**src/rtl/pwm_seq_pkg.sv**
```systemverilog
`default_nettype none
// ============================================================================
//  Module      : pwm_seq_pkg
//  Description : Shared state encodings, fault-cause bit positions and
//                debug-state width for the PWM output sequencer.
//  Revision    : 1.0 - initial release
// ============================================================================
package pwm_seq_pkg;

  localparam int STATE_W = 3;

  localparam logic [STATE_W-1:0] STATE_IDLE     = 3'd0;
  localparam logic [STATE_W-1:0] STATE_ARM      = 3'd1;
  localparam logic [STATE_W-1:0] STATE_RUN      = 3'd2;
  localparam logic [STATE_W-1:0] STATE_STOPPING = 3'd3;
  localparam logic [STATE_W-1:0] STATE_DRAIN    = 3'd4;
  localparam logic [STATE_W-1:0] STATE_FAULT    = 3'd5;

  typedef enum logic [STATE_W-1:0] {
    ST_IDLE     = STATE_IDLE,
    ST_ARM      = STATE_ARM,
    ST_RUN      = STATE_RUN,
    ST_STOPPING = STATE_STOPPING,
    ST_DRAIN    = STATE_DRAIN,
    ST_FAULT    = STATE_FAULT
  } state_e;

  // fault_cause bit positions
  localparam int FAULT_EXT_BIT = 0;
  localparam int FAULT_TMO_BIT = 1;

endpackage
`default_nettype wire

```
**src/rtl/pwm_output_sequencer_if.sv**
```systemverilog
`default_nettype none
// ============================================================================
//  Module      : pwm_output_sequencer_if
//  Description : Control/status bundle between the register interface
//                (master) and the PWM output sequencer (slave).
//  Revision    : 1.0 - initial release
// ============================================================================
interface pwm_output_sequencer_if
  import pwm_seq_pkg::*;
#(
  parameter int ARM_WIDTH = 8
);
  logic                 start;
  logic                 stop;
  logic                 fault_in;
  logic                 fault_clear;
  logic                 period_sync;
  logic [1:0]           requested_outputs;
  logic [ARM_WIDTH-1:0] arm_periods;
  logic [1:0]           enable_outputs;
  logic                 counter_run;
  logic                 busy;
  logic                 fault_latched;
  logic [1:0]           fault_cause;
  logic [STATE_W-1:0]   state_out;

  modport master (
    output start, stop, fault_in, fault_clear, period_sync,
           requested_outputs, arm_periods,
    input  enable_outputs, counter_run, busy, fault_latched,
           fault_cause, state_out
  );

  modport slave (
    input  start, stop, fault_in, fault_clear, period_sync,
           requested_outputs, arm_periods,
    output enable_outputs, counter_run, busy, fault_latched,
           fault_cause, state_out
  );
endinterface
`default_nettype wire

```
**src/rtl/sync_watchdog.sv**
```systemverilog
`default_nettype none
// ============================================================================
//  Module      : sync_watchdog
//  Description : Saturating counter that flags a missing period_sync when it
//                reaches SYNC_TIMEOUT clocks without being cleared.
//  Revision    : 1.0 - initial release
// ============================================================================
module sync_watchdog #(
  parameter int                       TIMEOUT_WIDTH = 16,
  parameter logic [TIMEOUT_WIDTH-1:0] SYNC_TIMEOUT  = 16'hFFFF
) (
  input  wire logic clock,
  input  wire logic reset,
  input  wire logic clear,
  input  wire logic count_en,
  output logic      expired
);

  logic [TIMEOUT_WIDTH-1:0] count;

  // Clear wins over counting; the count parks at SYNC_TIMEOUT once reached.
  always_ff @(posedge clock or posedge reset) begin
    if (reset) begin
      count <= '0;
    end else if (clear) begin
      count <= '0;
    end else if (count_en && (count != SYNC_TIMEOUT)) begin
      count <= count + 1'b1;
    end
  end

  assign expired = (count == SYNC_TIMEOUT);

endmodule
`default_nettype wire

```
**src/rtl/pwm_output_sequencer.sv**
```systemverilog
`default_nettype none
// ============================================================================
//  Module      : pwm_output_sequencer
//  Description : Run-time controller for one PWM channel. Starts, stops and
//                trips the counter/pin stage only on period boundaries or on
//                fault so no truncated pulse is ever emitted.
//  Revision    : 1.0 - initial release
// ============================================================================
module pwm_output_sequencer
  import pwm_seq_pkg::*;
#(
  parameter int                       TIMEOUT_WIDTH = 16,
  parameter logic [TIMEOUT_WIDTH-1:0] SYNC_TIMEOUT  = 16'hFFFF,
  parameter int                       ARM_WIDTH     = 8
) (
  input  wire logic clock,
  input  wire logic reset,
  pwm_output_sequencer_if.slave bus
);

  state_e               state, next_state;
  logic [ARM_WIDTH-1:0] arm_cnt, arm_cnt_next;
  logic [1:0]           req_q, req_next;
  logic [1:0]           cause_q, cause_next;
  logic [1:0]           enable_q, enable_next;
  logic                 run_q, run_next;
  logic                 busy_q, fault_q;

  logic                 wd_active;
  logic                 wd_expired;
  logic                 wd_clear;
  logic                 wd_timeout;
  logic                 fault_now;

  // The watchdog only guards states that are waiting for a period boundary.
  assign wd_active  = (state == ST_ARM) || (state == ST_STOPPING) || (state == ST_DRAIN);
  assign wd_timeout = wd_active && wd_expired;
  assign fault_now  = bus.fault_in || wd_timeout;
  assign wd_clear   = bus.period_sync || (next_state != state);

  sync_watchdog #(
    .TIMEOUT_WIDTH (TIMEOUT_WIDTH),
    .SYNC_TIMEOUT  (SYNC_TIMEOUT)
  ) u_sync_watchdog (
    .clock    (clock),
    .reset    (reset),
    .clear    (wd_clear),
    .count_en (wd_active),
    .expired  (wd_expired)
  );

  // Next-state, arm counter, request latch and fault-cause decisions.
  // Priority: fault > stop > period_sync progression > start.
  always_comb begin
    next_state   = state;
    arm_cnt_next = arm_cnt;
    req_next     = req_q;
    cause_next   = cause_q;

    if (bus.fault_in) cause_next[FAULT_EXT_BIT] = 1'b1;
    if (wd_timeout)   cause_next[FAULT_TMO_BIT] = 1'b1;

    if (state == ST_FAULT) begin
      if (bus.fault_clear && !bus.fault_in) begin
        next_state = ST_IDLE;
        cause_next = '0;
      end
    end else if (fault_now) begin
      next_state = ST_FAULT;
    end else begin
      case (state)
        ST_IDLE: begin
          if (bus.start && !bus.stop) begin
            next_state   = ST_ARM;
            req_next     = bus.requested_outputs;
            arm_cnt_next = '0;
          end
        end
        ST_ARM: begin
          if (bus.stop) begin
            next_state = ST_DRAIN;
          end else if (bus.period_sync) begin
            if (arm_cnt == bus.arm_periods) begin
              next_state = ST_RUN;
            end else begin
              arm_cnt_next = arm_cnt + 1'b1;
            end
          end
        end
        ST_RUN: begin
          if (bus.stop) next_state = ST_STOPPING;
        end
        ST_STOPPING: begin
          if (bus.period_sync) next_state = ST_DRAIN;
        end
        ST_DRAIN: begin
          if (bus.period_sync) next_state = ST_IDLE;
        end
        default: next_state = ST_IDLE;
      endcase
    end
  end

  // Output values follow the current state one edge late, except that the
  // boundary-aligned shutdown steps (STOPPING->DRAIN, DRAIN->IDLE) apply
  // on the transition edge itself.
  always_comb begin
    enable_next = 2'b00;
    run_next    = 1'b0;
    case (state)
      ST_ARM: begin
        run_next = 1'b1;
      end
      ST_RUN: begin
        enable_next = req_q;
        run_next    = 1'b1;
      end
      ST_STOPPING: begin
        enable_next = (next_state == ST_DRAIN) ? 2'b00 : req_q;
        run_next    = 1'b1;
      end
      ST_DRAIN: begin
        run_next = (next_state != ST_IDLE);
      end
      default: begin
        enable_next = 2'b00;
        run_next    = 1'b0;
      end
    endcase
  end

  // State, counters and all registered outputs.
  always_ff @(posedge clock or posedge reset) begin
    if (reset) begin
      state    <= ST_IDLE;
      arm_cnt  <= '0;
      req_q    <= 2'b00;
      cause_q  <= 2'b00;
      enable_q <= 2'b00;
      run_q    <= 1'b0;
      busy_q   <= 1'b0;
      fault_q  <= 1'b0;
    end else begin
      state    <= next_state;
      arm_cnt  <= arm_cnt_next;
      req_q    <= req_next;
      cause_q  <= cause_next;
      enable_q <= enable_next;
      run_q    <= run_next;
      busy_q   <= (next_state != ST_IDLE) && (next_state != ST_FAULT);
      fault_q  <= (next_state == ST_FAULT);
    end
  end

  assign bus.enable_outputs = enable_q;
  assign bus.counter_run    = run_q;
  assign bus.busy           = busy_q;
  assign bus.fault_latched  = fault_q;
  assign bus.fault_cause    = cause_q;
  assign bus.state_out      = state;

endmodule
`default_nettype wire
```
**src/flat_wrapper.sv**
```systemverilog
// flat-port wrapper written by rule: the top's interface ports become plain ports
module pwm_output_sequencer_flat import pwm_seq_pkg::*;
#(
  parameter int                       TIMEOUT_WIDTH = 16,
  parameter logic [TIMEOUT_WIDTH-1:0] SYNC_TIMEOUT  = 16'hFFFF,
  parameter int                       ARM_WIDTH     = 8
)
  (clock, reset, bus_start, bus_stop, bus_fault_in, bus_fault_clear, bus_period_sync, bus_requested_outputs, bus_arm_periods, bus_enable_outputs, bus_counter_run, bus_busy, bus_fault_latched, bus_fault_cause, bus_state_out);
  pwm_output_sequencer_if #(.ARM_WIDTH(ARM_WIDTH)) bus_i ();
  input  wire logic clock;
  input  wire logic reset;
  input wire logic [$bits(bus_i.start)-1:0] bus_start;
  input wire logic [$bits(bus_i.stop)-1:0] bus_stop;
  input wire logic [$bits(bus_i.fault_in)-1:0] bus_fault_in;
  input wire logic [$bits(bus_i.fault_clear)-1:0] bus_fault_clear;
  input wire logic [$bits(bus_i.period_sync)-1:0] bus_period_sync;
  input wire logic [$bits(bus_i.requested_outputs)-1:0] bus_requested_outputs;
  input wire logic [$bits(bus_i.arm_periods)-1:0] bus_arm_periods;
  output wire logic [$bits(bus_i.enable_outputs)-1:0] bus_enable_outputs;
  output wire logic [$bits(bus_i.counter_run)-1:0] bus_counter_run;
  output wire logic [$bits(bus_i.busy)-1:0] bus_busy;
  output wire logic [$bits(bus_i.fault_latched)-1:0] bus_fault_latched;
  output wire logic [$bits(bus_i.fault_cause)-1:0] bus_fault_cause;
  output wire logic [$bits(bus_i.state_out)-1:0] bus_state_out;
  assign bus_i.start = bus_start;
  assign bus_i.stop = bus_stop;
  assign bus_i.fault_in = bus_fault_in;
  assign bus_i.fault_clear = bus_fault_clear;
  assign bus_i.period_sync = bus_period_sync;
  assign bus_i.requested_outputs = bus_requested_outputs;
  assign bus_i.arm_periods = bus_arm_periods;
  assign bus_enable_outputs = bus_i.enable_outputs;
  assign bus_counter_run = bus_i.counter_run;
  assign bus_busy = bus_i.busy;
  assign bus_fault_latched = bus_i.fault_latched;
  assign bus_fault_cause = bus_i.fault_cause;
  assign bus_state_out = bus_i.state_out;
  pwm_output_sequencer #(.TIMEOUT_WIDTH(TIMEOUT_WIDTH), .SYNC_TIMEOUT(SYNC_TIMEOUT), .ARM_WIDTH(ARM_WIDTH)) u_core (.clock(clock), .reset(reset), .bus(bus_i));
endmodule
```
**config.mk**
```make
export PLATFORM = asap7
export DESIGN_NAME = pwm_output_sequencer_flat
export DESIGN_NICKNAME = d
export VERILOG_FILES = /design/src/rtl/pwm_seq_pkg.sv /design/src/rtl/pwm_output_sequencer_if.sv /design/src/rtl/sync_watchdog.sv /design/src/rtl/pwm_output_sequencer.sv /design/src/flat_wrapper.sv
export SDC_FILE = /design/constraint.sdc
export NUM_CORES = 1
export LEC_CHECK = 0
export BUFFER_PORTS_ARGS = -buffer_cell BUFx2_ASAP7_75t_R
export CELL_PAD_IN_SITES_DETAIL_PLACEMENT = 0
export CELL_PAD_IN_SITES_GLOBAL_PLACEMENT = 1
export CORE_UTILIZATION = 40
export CORNER = BC
export CTS_CLUSTER_SIZE = 40
export DETAILED_ROUTE_END_ITERATION = 10
export PLACE_DENSITY_LB_ADDON = 0.1
export SLEW_MARGIN = 10
export SYNTH_ARGS = -nofsm -noshare
export SYNTH_HDL_FRONTEND = slang
export SYNTH_SLANG_ARGS = --single-unit
```
**constraint.sdc**
```tcl
# times in ps, capacitances in fF
create_clock -name clock -period 300 [get_ports clock]
set_input_delay 75 -clock clock [delete_from_list [all_inputs] [get_ports clock]]
set_output_delay 75 -clock clock [all_outputs]
set_load 1 [all_outputs]
```
==> impl_metrics.json, run 1 <==
{
  "status": "complete, no violations",
  "min_from": "u_core.req_q[1]",
  "hold_ws_ps": 40.5,
  "synth_compound_area_share_pct": 14.7,
  "numPortBuffers": 26,
  "synth_cell_types": 36,
  "grt_pass1_wl_um": 955,
  "ir_worst_vdd_uv": 3260,
  "core-area_sq_um": 80.4,
  "final_util_pct": 47.9,
  "min_period_ps": 270,
  "ios": 27,
  "end_kind": "flip-flop",
  "die_h_um": 11.1,
  "fin_nets": 309,
  "wirelength_um": 570,
  "yosys_warnings": 1,
  "fin_cells": 359,
  "fin_crit_sh_pct": 90.1,
  "syn_avg_cell_area_sq_um": 0.145,
  "worstPathCellList": "OR4x2 > NOR3x1 > OA211x2 > AO211x2 > AND4x1 > OA211x2 > BUFx6f > AND3x1",
  "clock_latency_ps": 38,
  "cpMaxStageDelayCell": "DFFASRHQNx1",
  "die_area_sq_um": 122,
  "critPathLaunch": "u_core.u_sync_watchdog.count[8]",
  "initial_core_util_pct": 40.8,
  "synth_comb_area_leader": "simple AND/OR/NAND/NOR gates",
  "gp_congestion": 0.524,
  "synthesis.area_sq_um": 32.8,
  "first_pass_iters": 2,
  "placed_area_sq_um": 37.8,
  "drc": 0,
  "yosys_register_bits": 36,
  "postCtsHoldBufs": 0,
  "grt.total_usage_pct": 5.97,
  "clkTransAtPathRegs_ps": 25,
  "clk_path_buf_depth": 2,
  "crit_path_frequent_cell": "OA211x2",
  "combPwrFrac_pct": 45.8,
  "yosys.area_share.adder_pct": 0,
  "dp_hpwl_um": 435,
  "clkPwrFrac_pct": 21.6,
  "cp_max_fo": 10,
  "htree_levels": 2,
  "cts-buffers-inserted": 5,
  "worst_pin_slew_ps": 83.4,
  "grt.overflow.total": 0,
  "relSlewSlack_pct": 73.9,
  "wl_per_cell_um": 1.59,
  "vias": 2134,
  "detail-route-antenna-nets": 0,
  "synthCells": 226,
  "holdPathStages": 1,
  "drive_gt1_share_pct": 37.2,
  "finalSetupViolations": 0,
  "r2r_cells": 8,
  "yosys.area_share.xor_xnor_pct": 8.50,
  "p_int_w": 0.000318,
  "seqPwrFrac_pct": 32.6,
  "fillers": 447,
  "finClkSkew_ps": 3.60,
  "cts.sinks": 36,
  "cts_resized": 0,
  "maxSlewViolCount": 0,
  "cts_tree": "built",
  "first_global_vias": 2067,
  "crit_required_ps": 328,
  "cp-start-kind": "flip-flop",
  "setup_tns_ps": 0,
  "diodes": 0,
  "cp.arrival_ps": 298,
  "drv_cap": 0,
  "post-cts-setup-buffers": 0,
  "syn2layout_area_growth_pct": 17.5,
  "drt_iter0_markers": 43,
  "grt_start_max_net_pins": 37,
  "min_path_type": "reg -> reg",
  "p_per_area_nw_per_um2": 13600,
  "path_class": "reg -> reg",
  "dp.cells": 351,
  "synth-simple-area-share_pct": 27.9,
  "hold_violations": 0,
  "rsz0062_at_grt": "no",
  "max_freq_mhz": 3700,
  "vias_per_cell": 5.94,
  "root_buffer": "BUFx2",
  "design_area_sq_um": 38.5,
  "power_switching_share_pct": 39.2,
  "die_x_um": 11.1,
  "ys_seq_area_share_pct": 41.7,
  "r2r_start": "u_core.u_sync_watchdog.count[8]",
  "max_stage_delay_ps": 56,
  "row_count": 33,
  "p_sw_w": 0.000205,
  "p_leak_nw": 20.0
}
==> final timing paths <==
path                                                         end  slack (ps)
worst min-delay path                u_core.bus.enable_outputs[1]          41
worst min register to register      u_core.bus.enable_outputs[1]          41
worst max-delay path            u_core.u_sync_watchdog.count[13]          30
worst max register to register  u_core.u_sync_watchdog.count[13]          30
min in group asynchronous                      u_core.arm_cnt[7]          61
max in group asynchronous                u_core.bus.state_out[0]         217
==> Yosys cell counts, drive strengths merged <==
cell / number / area [sq um]
DFFASRHQN: 36 / 13.6
INV: 32 / 1.49
AND2: 24 / 2.74
AO21: 16 / 1.40
AND3: 13 / 1.14
OR3: 12 / 1.21
XOR2: 11 / 1.76
NAND2: 9 / 0.787
OR4: 9 / 0.991
NOR2: 8 / 0.700
BUF: 7 / 0.846
OA211: 7 / 0.816
OR2: 7 / 0.612
OAI21: 6 / 0.700
XNOR2: 6 / 1.02
AND4: 4 / 0.408
OA21: 4 / 0.408
AO221: 3 / 0.437
AOI21: 2 / 0.233
NOR3: 2 / 0.321
OAI22: 2 / 0.292
OR5: 2 / 0.233
AO211: 1 / 0.233
AO32: 1 / 0.117
AOI211: 1 / 0.175
TIEHI: 1 / 0.0437
==> layout by cell type, fill, tap and decap left out, types with 3 or more instances in the layout <==
cell type	count
AND3x1	13
OR3x1	5
INVx1	30
XNOR2x1	4
BUFx2	32
BUFx3	4
OR3x2	5
AO221x1	3
OR4x1	4
XOR2x2	11
OR4x2	5
NOR2x1	8
AND2x2	13
TIEHIx1	36
AO21x1	16
NAND2x1	9
AND4x1	4
DFFASRHQNx1	36
OA211x2	7
AND2x4	11
OA21x2	4
OR2x2	7
OAI21x1	6
==> cell families (layout without fill, tap and decap cells) <==
kind of cell / count (synthesis) / count (layout)
simple gates: 90 / 90
compound gates: 43 / 43
buf+inv: 39 / 71
flops: 36 / 36
xor+xnor: 17 / 17
other cells: 1 / 36
==> state kept, by name, indices dropped and copies added (netlist names), 2 cells and up <==
name and count:
u_core.u_sync_watchdog.count 16, u_core.arm_cnt 8, u_core.bus.state_out 3, u_core.bus.enable_outputs 2, u_core.bus.fault_cause 2, u_core.req_q 2
==> power by group through the flow <==
| stage | sequential (W) | clock, W | combinational, W |
|---|---|---|---|
| after global routing | 0.000172 | 0.000122 | 0.000252 |
| after detailed placement | 0.000175 | 0 | 0.000241 |
| after floorplan | 0.000173 | 0 | 0.000205 |
| final | 0.000171 | 0.000113 | 0.000239 |
| after global placement | 0.000175 | 0 | 0.000241 |
| after CTS | 0.000171 | 0.000116 | 0.000242 |
==> metal layers <==
layer	track usage (%)	part of all wire (%)	wire (um)
M7	0	0	0
M6	0	0	0
M4	1.81	5.3	30
M5	1.71	3.5	20
M2	13.0	40	228
M3	12.6	51	291
==> cell type report <==
class | count | area, sq um | share of cell area, %
sequential | 36 | 13.6 | 35.4
tie | 36 | 1.57 | 4.09
multi-input combinational | 150 | 16.7 | 43.5
clock buffer | 7 | 0.671 | 1.74
clock inverter | 1 | 0.0729 | 0.189
tap | 66 | 1.92 | 5.00
inverter | 32 | 1.49 | 3.86
timing repair buffer | 31 | 2.39 | 6.21
==> worst max-delay path, delay by kind of cell, from the launching register on <==
family / cells / cell delay (ps)
AND/OR/NAND/NOR: 4 / 99
AO/OA/AOI/OAI: 3 / 80
flip-flops: 1 / 56
buffers and inverters: 1 / 21
==> per-stage QoR <==
stage               power (W)  worst slack [ps]
floorplan            0.000377              45.7
global placement     0.000415              12.4
detailed placement   0.000416              10.6
CTS                  0.000529              27.9
global route         0.000546              17.0
finish               0.000523              29.6
Power figures use the tool's default switching activity.
==> inputs of run 2 (changes only) <==
--- a/config.mk
+++ b/config.mk
@@ -6,4 +6,5 @@
 export NUM_CORES = 1
 export LEC_CHECK = 0
+export ABC_AREA = 1
 export BUFFER_PORTS_ARGS = -buffer_cell BUFx2_ASAP7_75t_R
 export CELL_PAD_IN_SITES_DETAIL_PLACEMENT = 0
==> constraint.sdc (replaced) <==
# times in ps, capacitances in fF
create_clock -name clock -period 300 [get_ports clock]
set_input_delay 30 -clock clock [delete_from_list [all_inputs] [get_ports clock]]
set_output_delay 30 -clock clock [all_outputs]
set_load 1 [all_outputs]
==> impl_metrics.json, run 2 <==
{
  "row_count": 34,
  "p_leak_nw": 20.6,
  "first_global_vias": 2085,
  "wl_per_cell_um": 1.45,
  "drt_iter0_markers": 24,
  "end_kind": "flip-flop",
  "drive_gt1_share_pct": 29.1,
  "async_reset_ff_share_pct": 100,
  "fin_cells": 388,
  "drv_cap": 0,
  "use_m2_pct": 14.1,
  "crit_required_ps": 325,
  "vias_per_cell": 5.74,
  "hold_violations": 0,
  "largest_register_ff_count": 16,
  "final_cell_mix": "36 x DFFASRHQNx1, 36 x TIEHIx1, 33 x INVx1",
  "synthCells": 251,
  "syn_avg_cell_area_sq_um": 0.142,
  "root_buffer": "BUFx2",
  "p_per_area_nw_per_um2": 16000,
  "synth_top_area_share_pct": 38.3,
  "cts_tree": "built",
  "grtUsagem4_pct": 1.65,
  "ys_top_cells_by_count": "36 x DFFASRHQNx1, 33 x INVx1, 28 x NAND2x1",
  "die_x_um": 11.4,
  "fin_crit_sh_pct": 89.3,
  "worst_slack_ps": 32.1,
  "status": "complete, no violations",
  "gp_congestion": 0.542,
  "top_register": "u_core.u_sync_watchdog.count",
  "wirelength_um": 564,
  "diodes": 0,
  "placed_area_sq_um": 40.9,
  "cp_max_fo": 16,
  "cts.sinks": 36,
  "cts-buffers-inserted": 5,
  "clock_latency_ps": 38,
  "post-cts-setup-buffers": 0,
  "synthFlopType": "DFFASRHQNx1",
  "path_class": "reg -> reg",
  "min_period_ps": 268,
  "die_h_um": 11.4,
  "grt_start_max_net_pins": 37,
  "first_pass_iters": 3,
  "worst_pin_slew_ps": 80.8,
  "synth_most_common_cell": "DFFASRHQNx1",
  "numPortBuffers": 26,
  "core-area_sq_um": 86.3,
  "synthesis.area_sq_um": 35.6,
  "cts_resized": 0,
  "vias": 2228,
  "yosys.area.top_type": "DFFASRHQNx1",
  "clkTransAtPathRegs_ps": 23,
  "fin_nets": 337,
  "postCtsHoldBufs": 0,
  "syn2layout_area_growth_pct": 16.9,
  "yosys_register_bits": 36,
  "rsz0062_at_grt": "no",
  "grt.busiest_layer": "M2",
  "clk_path_buf_depth": 2,
  "ys_seq_area_share_pct": 38.3,
  "grtUsagem3_pct": 10.0,
  "grt.total_usage_pct": 5.58,
  "pre_cts_slack_ps": 36.7,
  "relSlewSlack_pct": 74.7,
  "finClkSkew_ps": 3.58,
  "detail-route-antenna-nets": 0,
  "cp.arrival_ps": 292,
  "drc": 0,
  "grt_pass1_wl_um": 966,
  "finalSetupViolations": 0,
  "setup_tns_ps": 0,
  "ios": 27,
  "synth.area.top_cells": "DFFASRHQNx1 38%, XOR2x2 8.6%, NOR3x1 7.7%",
  "max_freq_mhz": 3730,
  "grt.overflow.total": 0,
  "design_area_sq_um": 41.6,
  "min_path_type": "in -> reg",
  "cp-start-kind": "flip-flop",
  "synth_cell_types": 30,
  "htree_levels": 2,
  "yosys_warnings": 1,
  "ir_worst_vdd_uv": 6120,
  "dp.cells": 381,
  "die_area_sq_um": 131,
  "initial_core_util_pct": 41.3,
  "maxSlewViolCount": 0,
  "dp_hpwl_um": 427
}
[run 2: changes by cell type after synthesis, moves of 7 or more]
| cell | before | now |
|---|---|---|
| NAND2x1 | 9 | 28 |
| OA211x2 | 7 | 0 |
| AOI21x1 | 2 | 9 |
| AND2x4 | 11 | 0 |
| NOR3x1 | 2 | 17 |
| OR2x2 | 7 | 0 |
| OA21x2 | 4 | 14 |
| AND3x1 | 13 | 20 |
| NOR2x1 | 8 | 26 |
| AO21x1 | 16 | 7 |
| XOR2x2 | 11 | 19 |
[run 2: final timing paths]
path                                           from                               end  slack [ps]  cells past startpoint
max in group asynchronous                     reset   u_core.u_sync_watchdog.count[7]         264                      3
min in group asynchronous                     reset         u_core.bus.fault_cause[0]          16                      3
max                         u_core.bus.state_out[2]  u_core.u_sync_watchdog.count[11]          32                      9
min reg2reg                         u_core.req_q[0]      u_core.bus.enable_outputs[0]          41                      1
min                        bus_requested_outputs[1]                   u_core.req_q[1]           4                      2
max reg2reg                 u_core.bus.state_out[2]  u_core.u_sync_watchdog.count[11]          32                      9
[run 2: final cells by class]
cell class	count	area (sq um)
Inverter	35	1.62
Multi-Input combinational cell	174	19.6
Tap cell	68	1.98
Fill cell	467	44.6
Tie cell	36	1.57
Sequential cell	36	13.6
Timing Repair Buffer	32	2.48
Clock buffer	7	0.714
[run 2: critical path, cell delays in order (launching register included)]
cell and delay (ps):
DFFASRHQNx1 65, INVx6 16, AND3x4 24, NOR2x2 12
OAI21x1 27, NOR2x2 24, AOI21x1 20, XOR2x2 26
BUFx6f 21, NOR3x1 13
[run 2: power by group]
part / total (W) / internal [W] / switching [W]
Sequential: 0.000190 / 0.000159 / 0.0000306
Clock: 0.000112 / 0.0000524 / 0.0000594
Combinational: 0.000367 / 0.000134 / 0.000232
Total: 0.000668 / 0.000346 / 0.000322
[run 2: cell families after synthesis]
| group | Yosys count | synth area share (%) |
|---|---|---|
| DFF | 36 | 38.3 |
| AOI/OAI and AO/OA | 35 | 10.5 |
| buffers and inverters | 40 | 6.47 |
| other | 1 | 0.123 |
| xor gates and xnor gates | 22 | 9.91 |
| and+or+nand+nor | 117 | 34.7 |
[run 2: metrics by stage]
step	utilization, %	total power, W	hold slack, ps
floorplan	-	0.000530	34.4
global placement	47.4	0.000564	41.8
detailed placement	47.4	0.000562	41.1
CTS	48.3	0.000673	2.86
global route	48.3	0.000697	0.657
finish	48.3	0.000668	3.65
[run 2: metal layers]
| layer | part of all wire [%] | routed length, um | vias up |
|---|---|---|---|
| M1 | - | - | 905 |
| M2 | 46 | 259 | 1224 |
| M3 | 45 | 253 | 79 |
| M4 | 5.9 | 33 | 20 |
| M5 | 3.2 | 18 | 0 |
| M6 | 0 | 0 | 0 |
| M7 | 0 | 0 | - |
